File: src/rtl/unidade_controle.sv
// Multi-cycle control FSM for the MIPS datapath: FETCH, DECODE, EXEC, WB per instruction.
// All outputs are registered Moore outputs, and illegal encodings are trapped or retired as NOPs.
module unidade_controle #(
  parameter int unsigned CNT_W           = 16,
  parameter bit          HALT_ON_ILLEGAL = 1'b1
) (
  input  logic             clk,
  input  logic             rst,
  input  logic             run,
  input  logic [5:0]       op,
  input  logic [5:0]       funct,
  output logic             en,
  output logic             en_rf,
  output logic             selec_mux,
  output logic             selec_mux2,
  output logic [3:0]       alu_op,
  output logic             busy,
  output logic             illegal,
  output logic [CNT_W-1:0] instr_count
);

  typedef enum logic [2:0] {
    S_IDLE,
    S_FETCH,
    S_DECODE,
    S_EXEC,
    S_WB,
    S_TRAP
  } state_t;

  localparam logic [3:0] ALU_AND = 4'b0000;
  localparam logic [3:0] ALU_OR  = 4'b0001;
  localparam logic [3:0] ALU_ADD = 4'b0010;
  localparam logic [3:0] ALU_SUB = 4'b0110;
  localparam logic [3:0] ALU_SLT = 4'b0111;
  localparam logic [3:0] ALU_NOR = 4'b1100;

  state_t     state;
  logic       lat_wr;
  logic       lat_ill;

  logic       dec_legal;
  logic       dec_nop;
  logic       dec_mux;
  logic       dec_mux2;
  logic [3:0] dec_alu;

  always_comb begin
    dec_legal = 1'b1;
    dec_nop   = 1'b0;
    dec_mux   = 1'b0;
    dec_mux2  = 1'b0;
    dec_alu   = ALU_AND;
    if (op == 6'h00) begin
      dec_mux = 1'b1;
      case (funct)
        6'h20:   dec_alu = ALU_ADD;
        6'h22:   dec_alu = ALU_SUB;
        6'h24:   dec_alu = ALU_AND;
        6'h25:   dec_alu = ALU_OR;
        6'h27:   dec_alu = ALU_NOR;
        6'h2A:   dec_alu = ALU_SLT;
        6'h00:   dec_nop = 1'b1;
        default: dec_legal = 1'b0;
      endcase
    end else begin
      dec_mux2 = 1'b1;
      case (op)
        6'h08:   dec_alu = ALU_ADD;
        6'h0C:   dec_alu = ALU_AND;
        6'h0D:   dec_alu = ALU_OR;
        6'h0A:   dec_alu = ALU_SLT;
        default: dec_legal = 1'b0;
      endcase
    end
  end

  // Outputs are assigned on the edge that enters the state they belong to,
  // so each state's outputs are visible for that whole state.
  always_ff @(posedge clk or posedge rst) begin
    if (rst) begin
      state       <= S_IDLE;
      en          <= 1'b0;
      en_rf       <= 1'b0;
      selec_mux   <= 1'b0;
      selec_mux2  <= 1'b0;
      alu_op      <= '0;
      busy        <= 1'b0;
      illegal     <= 1'b0;
      instr_count <= '0;
      lat_wr      <= 1'b0;
      lat_ill     <= 1'b0;
    end else begin
      en    <= 1'b0;
      en_rf <= 1'b0;
      case (state)
        S_IDLE: begin
          if (run) begin
            state <= S_FETCH;
            busy  <= 1'b1;
          end
        end
        S_FETCH: state <= S_DECODE;
        S_DECODE: begin
          lat_wr  <= dec_legal & ~dec_nop;
          lat_ill <= ~dec_legal;
          if (!dec_legal && HALT_ON_ILLEGAL) begin
            state   <= S_TRAP;
            busy    <= 1'b0;
            illegal <= 1'b1;
          end else begin
            state <= S_EXEC;
            // NOP and illegal encodings leave the selects at their last values.
            if (dec_legal && !dec_nop) begin
              selec_mux  <= dec_mux;
              selec_mux2 <= dec_mux2;
              alu_op     <= dec_alu;
            end
          end
        end
        S_EXEC: begin
          state       <= S_WB;
          en          <= 1'b1;
          en_rf       <= lat_wr;
          illegal     <= lat_ill;
          instr_count <= instr_count + 1'b1;
        end
        S_WB: begin
          illegal <= 1'b0;
          busy    <= run;
          state   <= run ? S_FETCH : S_IDLE;
        end
        S_TRAP: begin
          state   <= S_TRAP;
          busy    <= 1'b0;
          illegal <= 1'b1;
        end
        default: begin
          state <= S_IDLE;
          busy  <= 1'b0;
        end
      endcase
    end
  end

endmodule
File: config.mk
export PLATFORM = asap7
export DESIGN_NAME = unidade_controle
export DESIGN_NICKNAME = d
export VERILOG_FILES = /design/src/rtl/unidade_controle.sv
export SDC_FILE = /design/constraint.sdc
export NUM_CORES = 1
export LEC_CHECK = 0
export BUFFER_PORTS_ARGS = -buffer_cell BUFx2_ASAP7_75t_R
export CORE_ASPECT_RATIO = 0.9
export CORE_MARGIN = 2
export CORE_UTILIZATION = 49
export CORNER = WC
export CTS_CLUSTER_DIAMETER = 10
export DETAILED_ROUTE_END_ITERATION = 12
export PLACE_DENSITY_LB_ADDON = 0.12
export SLEW_MARGIN = 20
export SYNTH_ARGS = -nofsm -noshare
export SYNTH_HDL_FRONTEND = slang
export SYNTH_SLANG_ARGS = --single-unit
File: constraint.sdc
# times in ps, capacitances in fF
create_clock -name clk -period 495 [get_ports clk]
set_input_delay 0 -clock clk [delete_from_list [all_inputs] [get_ports clk]]
set_output_delay 0 -clock clk [all_outputs]
set_load 5 [all_outputs]
==> run_summary.xml, run 1 <==
<?xml version="1.0" encoding="UTF-8"?>
<metrics>
  <group name="yosys">
    <metric name="yosys_most_used_dff" unit="">DFFASRHQNx1_ASAP7_75t_R</metric>
    <metric name="synth.top_cells.by_area" unit="">DFFASRHQNx1_ASAP7_75t_R, XNOR2x2_ASAP7_75t_R, INVx1_ASAP7_75t_R</metric>
    <metric name="mean_cell_area_of_the_mapped_netlist" unit="µm²">0.142</metric>
    <metric name="synth.most_common_cell" unit="">INVx1_ASAP7_75t_R</metric>
    <metric name="synth_largest_area_cell" unit="">DFFASRHQNx1_ASAP7_75t_R</metric>
    <metric name="synth-async-reset-ratio" unit="">1.00</metric>
    <metric name="synth_top_area_frac" unit="">0.477</metric>
    <metric name="yosys_register_bits" unit="">31</metric>
    <metric name="mappedNetlistArea" unit="µm²">24.6</metric>
    <metric name="synth_seq_area_share" unit="">0.477</metric>
    <metric name="yosys_warnings" unit="">1</metric>
    <metric name="synth_commonest_cells" unit="">INVx1_ASAP7_75t_R, DFFASRHQNx1_ASAP7_75t_R, AND2x2_ASAP7_75t_R, XNOR2x2_ASAP7_75t_R, OR3x1_ASAP7_75t_R</metric>
    <metric name="netlist_instances" unit="">173</metric>
    <metric name="yosysUniqueCellTypes" unit="">28</metric>
  </group>
  <group name="global_routing">
    <metric name="grt_util_m3" unit="">0.0803</metric>
    <metric name="grt.m4_usage" unit="">0.0221</metric>
    <metric name="grtUsagem2" unit="">0.108</metric>
    <metric name="grt_max_degree" unit="">32</metric>
    <metric name="grt-ovfl-total" unit="">0</metric>
    <metric name="global_route.usage.total" unit="">0.0463</metric>
    <metric name="grt_pass1_vias" unit="">1634</metric>
    <metric name="grt_pass1_wl" unit="µm">743</metric>
    <metric name="grt-busiest-layer" unit="">M2</metric>
  </group>
  <group name="clock_network">
    <metric name="insertion_delay" unit="ps">77</metric>
    <metric name="cts-resized-gates" unit="">0</metric>
    <metric name="ctsHtreeMaxLevel" unit="">2</metric>
    <metric name="cts_hold_repair.buffers" unit="">8</metric>
    <metric name="worst_setup_hold_path_clk_slew" unit="ps">49</metric>
    <metric name="cts-root-buf" unit="">BUFx2_ASAP7_75t_R</metric>
    <metric name="cts_tree" unit="">done</metric>
    <metric name="cts_buffer_depth" unit="">2</metric>
    <metric name="cts_made_buffers" unit="">5</metric>
    <metric name="post_cts.repair.setup_buffers" unit="">0</metric>
    <metric name="tritoncts_num_sinks" unit="">31</metric>
  </group>
  <group name="timing">
    <metric name="timing.final.max_slew_violations" unit="">0</metric>
    <metric name="max_slew.worst_pin.slew" unit="ps">196</metric>
    <metric name="fin_ws" unit="ps">12.9</metric>
    <metric name="timing.final.crit_share" unit="">0.974</metric>
    <metric name="hold_violations" unit="">0</metric>
    <metric name="fin_worst_skew" unit="ps">6.94</metric>
    <metric name="timing.slew.headroom" unit="">0.388</metric>
    <metric name="grt_setup_unrepaired" unit="">false</metric>
    <metric name="final_period_minus_worst_setup_slack" unit="ps">482</metric>
    <metric name="achievable-frequency" unit="MHz">2070</metric>
    <metric name="timing.final.setup_violations" unit="">0</metric>
  </group>
  <group name="floorplanning">
    <metric name="full_die_area" unit="µm²">123</metric>
    <metric name="die_x" unit="µm">11.5</metric>
    <metric name="design.core.area" unit="µm²">47.9</metric>
    <metric name="start_util" unit="">0.513</metric>
    <metric name="floorplan.rows" unit="">24</metric>
    <metric name="pin_count" unit="">41</metric>
    <metric name="die_extent_in_y" unit="µm">10.7</metric>
  </group>
  <group name="critical_path">
    <metric name="worstPathMaxFanout" unit="">3</metric>
    <metric name="cp-endpoint" unit="">instr_count[12]</metric>
    <metric name="critical_path.startpoint_type" unit="">flip-flop</metric>
    <metric name="criticalPathCategory" unit="">reg2reg</metric>
    <metric name="r2r_slack" unit="ps">13</metric>
    <metric name="worstSetupStartpoint" unit="">instr_count[2]</metric>
    <metric name="rr_worst_depth" unit="">7</metric>
    <metric name="worstReg2RegEnd" unit="">instr_count[12]</metric>
    <metric name="regToRegStartpoint" unit="">instr_count[2]</metric>
    <metric name="worst-endpoint-required" unit="ps">547</metric>
    <metric name="crit_path_end_kind" unit="">flip-flop</metric>
    <metric name="arrival" unit="ps">534</metric>
  </group>
  <group name="drt">
    <metric name="drtPass1Iterations" unit="">4</metric>
    <metric name="final_antenna_violating_net_count" unit="">0</metric>
    <metric name="num_vias" unit="">1727</metric>
    <metric name="drc" unit="">0</metric>
    <metric name="vias_per_cell" unit="">5.52</metric>
    <metric name="detail_route.wl_per_cell" unit="µm">1.40</metric>
    <metric name="detailedRoute.firstIterationViolations" unit="">52</metric>
    <metric name="route.final.wire_length" unit="µm">438</metric>
  </group>
  <group name="placed_design">
    <metric name="place.detailed.instances" unit="">296</metric>
    <metric name="io_buffer_count" unit="">40</metric>
    <metric name="post-place-ws" unit="ps">21.2</metric>
    <metric name="gp_routability_congestion" unit="">0.554</metric>
    <metric name="post-dp-hpwl" unit="µm">356</metric>
  </group>
  <group name="power_and_ir_drop">
    <metric name="vdd_drop_max" unit="V">0.00162</metric>
    <metric name="p_per_area" unit="nW/µm²">6890</metric>
    <metric name="p_leak" unit="nW">331</metric>
  </group>
  <group name="layout">
    <metric name="finish.net_count" unit="">279</metric>
    <metric name="antennaDiodeCount" unit="">0</metric>
    <metric name="areaGrowthSynthToFinish" unit="%">29.9</metric>
    <metric name="ratio_of_cells_with_drive_above_1_in_the_final_layout" unit="">0.392</metric>
    <metric name="final_cell_count_no_fill" unit="">313</metric>
  </group>
  <group name="flow_run">
    <metric name="drv.max_cap_violation_count" unit="">0</metric>
  </group>
  <group name="hold_path">
    <metric name="timing.hold.worst_path_depth" unit="">5</metric>
    <metric name="timing.hold.worst.class" unit="">in2reg</metric>
  </group>
  <group name="run_status">
    <metric name="outcome" unit="">completed</metric>
  </group>
</metrics>
==> final cells by class <==
type / instances / area, µm²
sequential: 31 / 11.8
multi-input combinational: 102 / 11.0
timing repair buffer: 57 / 4.16
tie: 31 / 1.36
tap: 48 / 1.40
clock buffer: 6 / 0.569
inverter: 36 / 1.60
clock inverter: 2 / 0.175
fill: 273 / 16.0
==> how the worst min path moves through the flow <==
stage | from | endpoint | slack [ps]
after floorplan | funct[1] | alu_op[3] | 35
after global placement | rst | en | 61
after detailed placement | rst | en | 61
after CTS | run | busy | 1
after global routing | op[1] | alu_op[2] | 7
final | op[5] | selec_mux | 9
==> power breakdown <==
part	switching, mW	internal (mW)	leakage (nW)
clock	0.0214	0.0165	11.8
sequential	0.0103	0.0693	67.1
combinational	0.0568	0.0459	252
==> worst max-delay path, cell delays in order, from the launching register on <==
cell and delay, ps:
DFFASRHQNx1_ASAP7_75t_R 103, OR3x1_ASAP7_75t_R 50, OR4x1_ASAP7_75t_R 63, BUFx2_ASAP7_75t_R 39, OR3x1_ASAP7_75t_R 56, OR3x1_ASAP7_75t_R 53
OR3x1_ASAP7_75t_R 48, XNOR2x2_ASAP7_75t_R 44
==> placed cells by master (no fill, tap or decap), types with 2 or more instances in the layout <==
cell type	n
TIEHIx1_ASAP7_75t_R	31
OR4x1_ASAP7_75t_R	5
OAI21x1_ASAP7_75t_R	3
XNOR2x2_ASAP7_75t_R	14
OA21x2_ASAP7_75t_R	7
AOI21x1_ASAP7_75t_R	3
AO21x1_ASAP7_75t_R	8
INVx2_ASAP7_75t_R	2
NAND2x1_ASAP7_75t_R	7
INVx1_ASAP7_75t_R	34
OR3x1_ASAP7_75t_R	10
AND3x1_ASAP7_75t_R	9
AND4x1_ASAP7_75t_R	2
DFFASRHQNx1_ASAP7_75t_R	31
AND2x2_ASAP7_75t_R	14
BUFx2_ASAP7_75t_R	62
NOR2x1_ASAP7_75t_R	9
AO32x1_ASAP7_75t_R	2
==> cell families after synthesis <==
kind of cell | Yosys count | share of synthesized area
DFF | 31 | 0.477
and+or+nand+nor | 58 | 0.214
other | 1 | 0.00178
xor gates and xnor gates | 15 | 0.0983
AOI/OAI and AO/OA | 29 | 0.133
buffers and inverters | 39 | 0.0752
==> sequential cells by signal, summed over array words and instances (netlist names) <==
signal	cells
selec_mux	1
instr_count	16
state	3
en	1
illegal	1
lat_wr	1
alu_op	4
en_rf	1
lat_ill	1
busy	1
selec_mux2	1
==> through the flow <==
step                cell area, µm²  setup TNS (ps)   util  power (mW)  hold slack, ps
detailed placement            30.6               0  0.638       0.184            60.5
global placement              30.6               0  0.638       0.184            60.8
finish                        32.0               0  0.667       0.220            8.89
CTS                           31.9               0  0.665       0.222            1.16
global route                  32.0               0  0.667       0.230            7.19
floorplan                     25.9           -5.41      -       0.160            34.5
==> layer usage <==
metal  up-vias  routed length, µm
M1         705                  -
M5           0                 19
M2         906                192
M7           -                  0
M3          86                194
M6           0                  0
M4          30                 32
No activity file was read; power rests on OpenSTA's default activity.
==> run 2, diff against run 1 <==
==> constraint.sdc (replaced) <==
# times in ps, capacitances in fF
create_clock -name clk -period 430 [get_ports clk]
set_input_delay 0 -clock clk [delete_from_list [all_inputs] [get_ports clk]]
set_output_delay 0 -clock clk [all_outputs]
set_load 5 [all_outputs]
==> run 2 against run 1 <==
The run now ends with negative setup slack unresolved. Global-route usage hardly changed. Via count is 3.8% higher. Non-clock buffer count is 10 higher. Cell count is 3.2% higher. First-iteration DRC count is 33% lower. Register-to-register slack worse by 54 ps. Clock skew is 0.48 ps higher. Total power is 18% higher. Critical path depth is 1 lower. Sequential power is 15% higher. Combinational power is 19% higher.
==> run_summary.xml, run 2 (synthesis results as in run 1) <==
<?xml version="1.0" encoding="UTF-8"?>
<metrics>
  <group name="timing">
    <metric name="fin_ws" unit="ps">-40.7</metric>
    <metric name="fin_worst_skew" unit="ps">7.43</metric>
    <metric name="grt_setup_unrepaired" unit="">true</metric>
    <metric name="timing.final.crit_share" unit="">1.09</metric>
    <metric name="hold_violations" unit="">0</metric>
    <metric name="max_slew.worst_pin.slew" unit="ps">201</metric>
    <metric name="timing.slew.headroom" unit="">0.372</metric>
    <metric name="timing.final.max_slew_violations" unit="">0</metric>
    <metric name="timing.final.setup_violations" unit="">8</metric>
    <metric name="final_period_minus_worst_setup_slack" unit="ps">471</metric>
    <metric name="achievable-frequency" unit="MHz">2120</metric>
    <metric name="fin_tns_setup" unit="ps">-219</metric>
  </group>
  <group name="global_routing">
    <metric name="grt_max_degree" unit="">32</metric>
    <metric name="grt.m4_usage" unit="">0.0288</metric>
    <metric name="global_route.usage.total" unit="">0.0466</metric>
    <metric name="grt-ovfl-total" unit="">0</metric>
    <metric name="grt_pass1_vias" unit="">1640</metric>
    <metric name="grt-busiest-layer" unit="">M2</metric>
    <metric name="grt_util_m3" unit="">0.0856</metric>
    <metric name="grt_pass1_wl" unit="µm">741</metric>
    <metric name="grtUsagem2" unit="">0.0997</metric>
  </group>
  <group name="critical_path">
    <metric name="criticalPathCategory" unit="">reg2reg</metric>
    <metric name="arrival" unit="ps">516</metric>
    <metric name="rr_worst_depth" unit="">6</metric>
    <metric name="worst-endpoint-required" unit="ps">475</metric>
    <metric name="worstPathMaxFanout" unit="">3</metric>
    <metric name="critical_path.startpoint_type" unit="">flip-flop</metric>
    <metric name="r2r_slack" unit="ps">-41</metric>
    <metric name="worstReg2RegEnd" unit="">instr_count[15]</metric>
    <metric name="crit_path_end_kind" unit="">flip-flop</metric>
    <metric name="regToRegStartpoint" unit="">instr_count[0]</metric>
  </group>
  <group name="hold_path">
    <metric name="min_from" unit="">op[4]</metric>
    <metric name="timing.hold.worst_path_depth" unit="">4</metric>
    <metric name="timing.hold.worst.class" unit="">in2reg</metric>
    <metric name="hold_end" unit="">alu_op[0]</metric>
  </group>
  <group name="power_and_ir_drop">
    <metric name="p_leak" unit="nW">346</metric>
    <metric name="total_power" unit="mW">0.260</metric>
    <metric name="p_per_area" unit="nW/µm²">7920</metric>
    <metric name="vdd_drop_max" unit="V">0.00207</metric>
  </group>
  <group name="clock_network">
    <metric name="cts-root-buf" unit="">BUFx2_ASAP7_75t_R</metric>
    <metric name="cts_tree" unit="">done</metric>
    <metric name="cts_buffer_depth" unit="">2</metric>
    <metric name="ctsHtreeMaxLevel" unit="">2</metric>
    <metric name="worst_setup_hold_path_clk_slew" unit="ps">45</metric>
    <metric name="cts_made_buffers" unit="">5</metric>
    <metric name="insertion_delay" unit="ps">75</metric>
    <metric name="tritoncts_num_sinks" unit="">31</metric>
  </group>
  <group name="flow_run">
    <metric name="drv.max_cap_violation_count" unit="">0</metric>
  </group>
  <group name="layout">
    <metric name="largest_register_ffs" unit="">16</metric>
    <metric name="areaGrowthSynthToFinish" unit="%">33.2</metric>
    <metric name="layout_common_cells" unit="">BUFx2_ASAP7_75t_R, INVx1_ASAP7_75t_R, DFFASRHQNx1_ASAP7_75t_R, TIEHIx1_ASAP7_75t_R</metric>
    <metric name="final_cell_count_no_fill" unit="">323</metric>
    <metric name="antennaDiodeCount" unit="">0</metric>
    <metric name="finish.net_count" unit="">289</metric>
    <metric name="mostFrequentLayoutCell" unit="">BUFx2_ASAP7_75t_R</metric>
    <metric name="final_util" unit="">0.684</metric>
    <metric name="ff_latch_area" unit="µm²">11.8</metric>
    <metric name="fill_cells" unit="">281</metric>
    <metric name="ratio_of_cells_with_drive_above_1_in_the_final_layout" unit="">0.415</metric>
    <metric name="multi_input_comb_area" unit="µm²">11.0</metric>
    <metric name="largestRegisters" unit="">instr_count: 16 flops, alu_op: 4 flops, state: 3 flops</metric>
    <metric name="register_with_the_highest_flop_count" unit="">instr_count</metric>
  </group>
  <group name="drt">
    <metric name="drtPass1Iterations" unit="">3</metric>
    <metric name="vias_per_cell" unit="">5.55</metric>
    <metric name="detailroute.wirelength.m4" unit="µm">45</metric>
    <metric name="detailedRoute.firstIterationViolations" unit="">35</metric>
    <metric name="route.final.wire_length" unit="µm">450</metric>
    <metric name="detail_route.wl_per_cell" unit="µm">1.39</metric>
    <metric name="drc" unit="">0</metric>
    <metric name="num_vias" unit="">1792</metric>
    <metric name="routedLengthm2" unit="µm">188</metric>
    <metric name="dr_wl_m3" unit="µm">196</metric>
    <metric name="final_antenna_violating_net_count" unit="">0</metric>
  </group>
  <group name="run_status">
    <metric name="violations" unit="">negative setup slack</metric>
    <metric name="outcome" unit="">finished with violations</metric>
  </group>
  <group name="placed_design">
    <metric name="post-place-ws" unit="ps">-39.6</metric>
    <metric name="place.detailed.instances" unit="">303</metric>
    <metric name="io_buffer_count" unit="">40</metric>
    <metric name="gp_routability_congestion" unit="">0.560</metric>
    <metric name="post-dp-hpwl" unit="µm">364</metric>
  </group>
  <group name="floorplanning">
    <metric name="design.core.area" unit="µm²">47.9</metric>
    <metric name="full_die_area" unit="µm²">123</metric>
    <metric name="die_extent_in_y" unit="µm">10.7</metric>
    <metric name="die_x" unit="µm">11.5</metric>
    <metric name="floorplan.rows" unit="">24</metric>
    <metric name="start_util" unit="">0.513</metric>
    <metric name="pin_count" unit="">41</metric>
  </group>
</metrics>
## run 2: cell types whose count changed in the layout (fill, tap and decap cells not counted), sizes merged
| cell | before | now |
|---|---|---|
| BUF | 63 | 75 |
| INV | 38 | 36 |
## run 2: how the worst max path moves through the flow
stage / start / cells after the start / endpoint
2_1_floorplan: instr_count[0] / 6 / instr_count[15]
6_report: instr_count[0] / 6 / instr_count[15]
4_1_cts: instr_count[0] / 6 / instr_count[15]
3_3_place_gp: instr_count[2] / 6 / instr_count[15]
5_1_grt: instr_count[0] / 6 / instr_count[15]
3_5_place_dp: instr_count[0] / 6 / instr_count[15]
## run 2: worst max-delay path: stages (launching register included)
cell                     delay, ps
DFFASRHQNx1_ASAP7_75t_R        102
OR3x1_ASAP7_75t_R               48
OR4x1_ASAP7_75t_R               63
OR4x1_ASAP7_75t_R               59
OR5x1_ASAP7_75t_R               87
OR3x1_ASAP7_75t_R               60
XNOR2x1_ASAP7_75t_R             21
## run 2: report_power, final
part           switching, mW  internal (mW)
logic                 0.0666         0.0566
registers             0.0120         0.0798
clock network         0.0213         0.0232
total                 0.0998          0.160
## run 2: cell type report
| cell class | instances | area share |
|---|---|---|
| repair buffers | 67 | 0.150 |
| tie cells | 31 | 0.0414 |
| inverters | 36 | 0.0489 |
| multi-input cells | 102 | 0.335 |
| well taps | 48 | 0.0427 |
| flip-flops and latches | 31 | 0.359 |
| clock buffers | 8 | 0.0240 |
## run 2: per-layer routing
metal	share of wire	up-vias
M1	-	725
M2	0.42	941
M3	0.44	100
M4	0.10	26
M5	0.047	0
M6	0	0
M7	0	-
## run 2: through the flow
step / area [µm²] / hold slack [ps]
after floorplan: 25.9 / 34.5
after global placement: 31.1 / 60.4
after detailed placement: 31.1 / 59.8
after CTS: 32.5 / 3.45
after global routing: 32.8 / 1.39
final: 32.8 / 8.36
## run 2: repair_timing
| action | in CTS | in global routing |
|---|---|---|
| resized for setup | 1 | 0 |
| setup buffers | 1 | 2 |
| pin swaps | 7 | 1 |
| endpoints found under the setup margin | 8 | 8 |
| hold buffers | 7 | 2 |
| endpoints found under the hold margin | 36 | 2 |
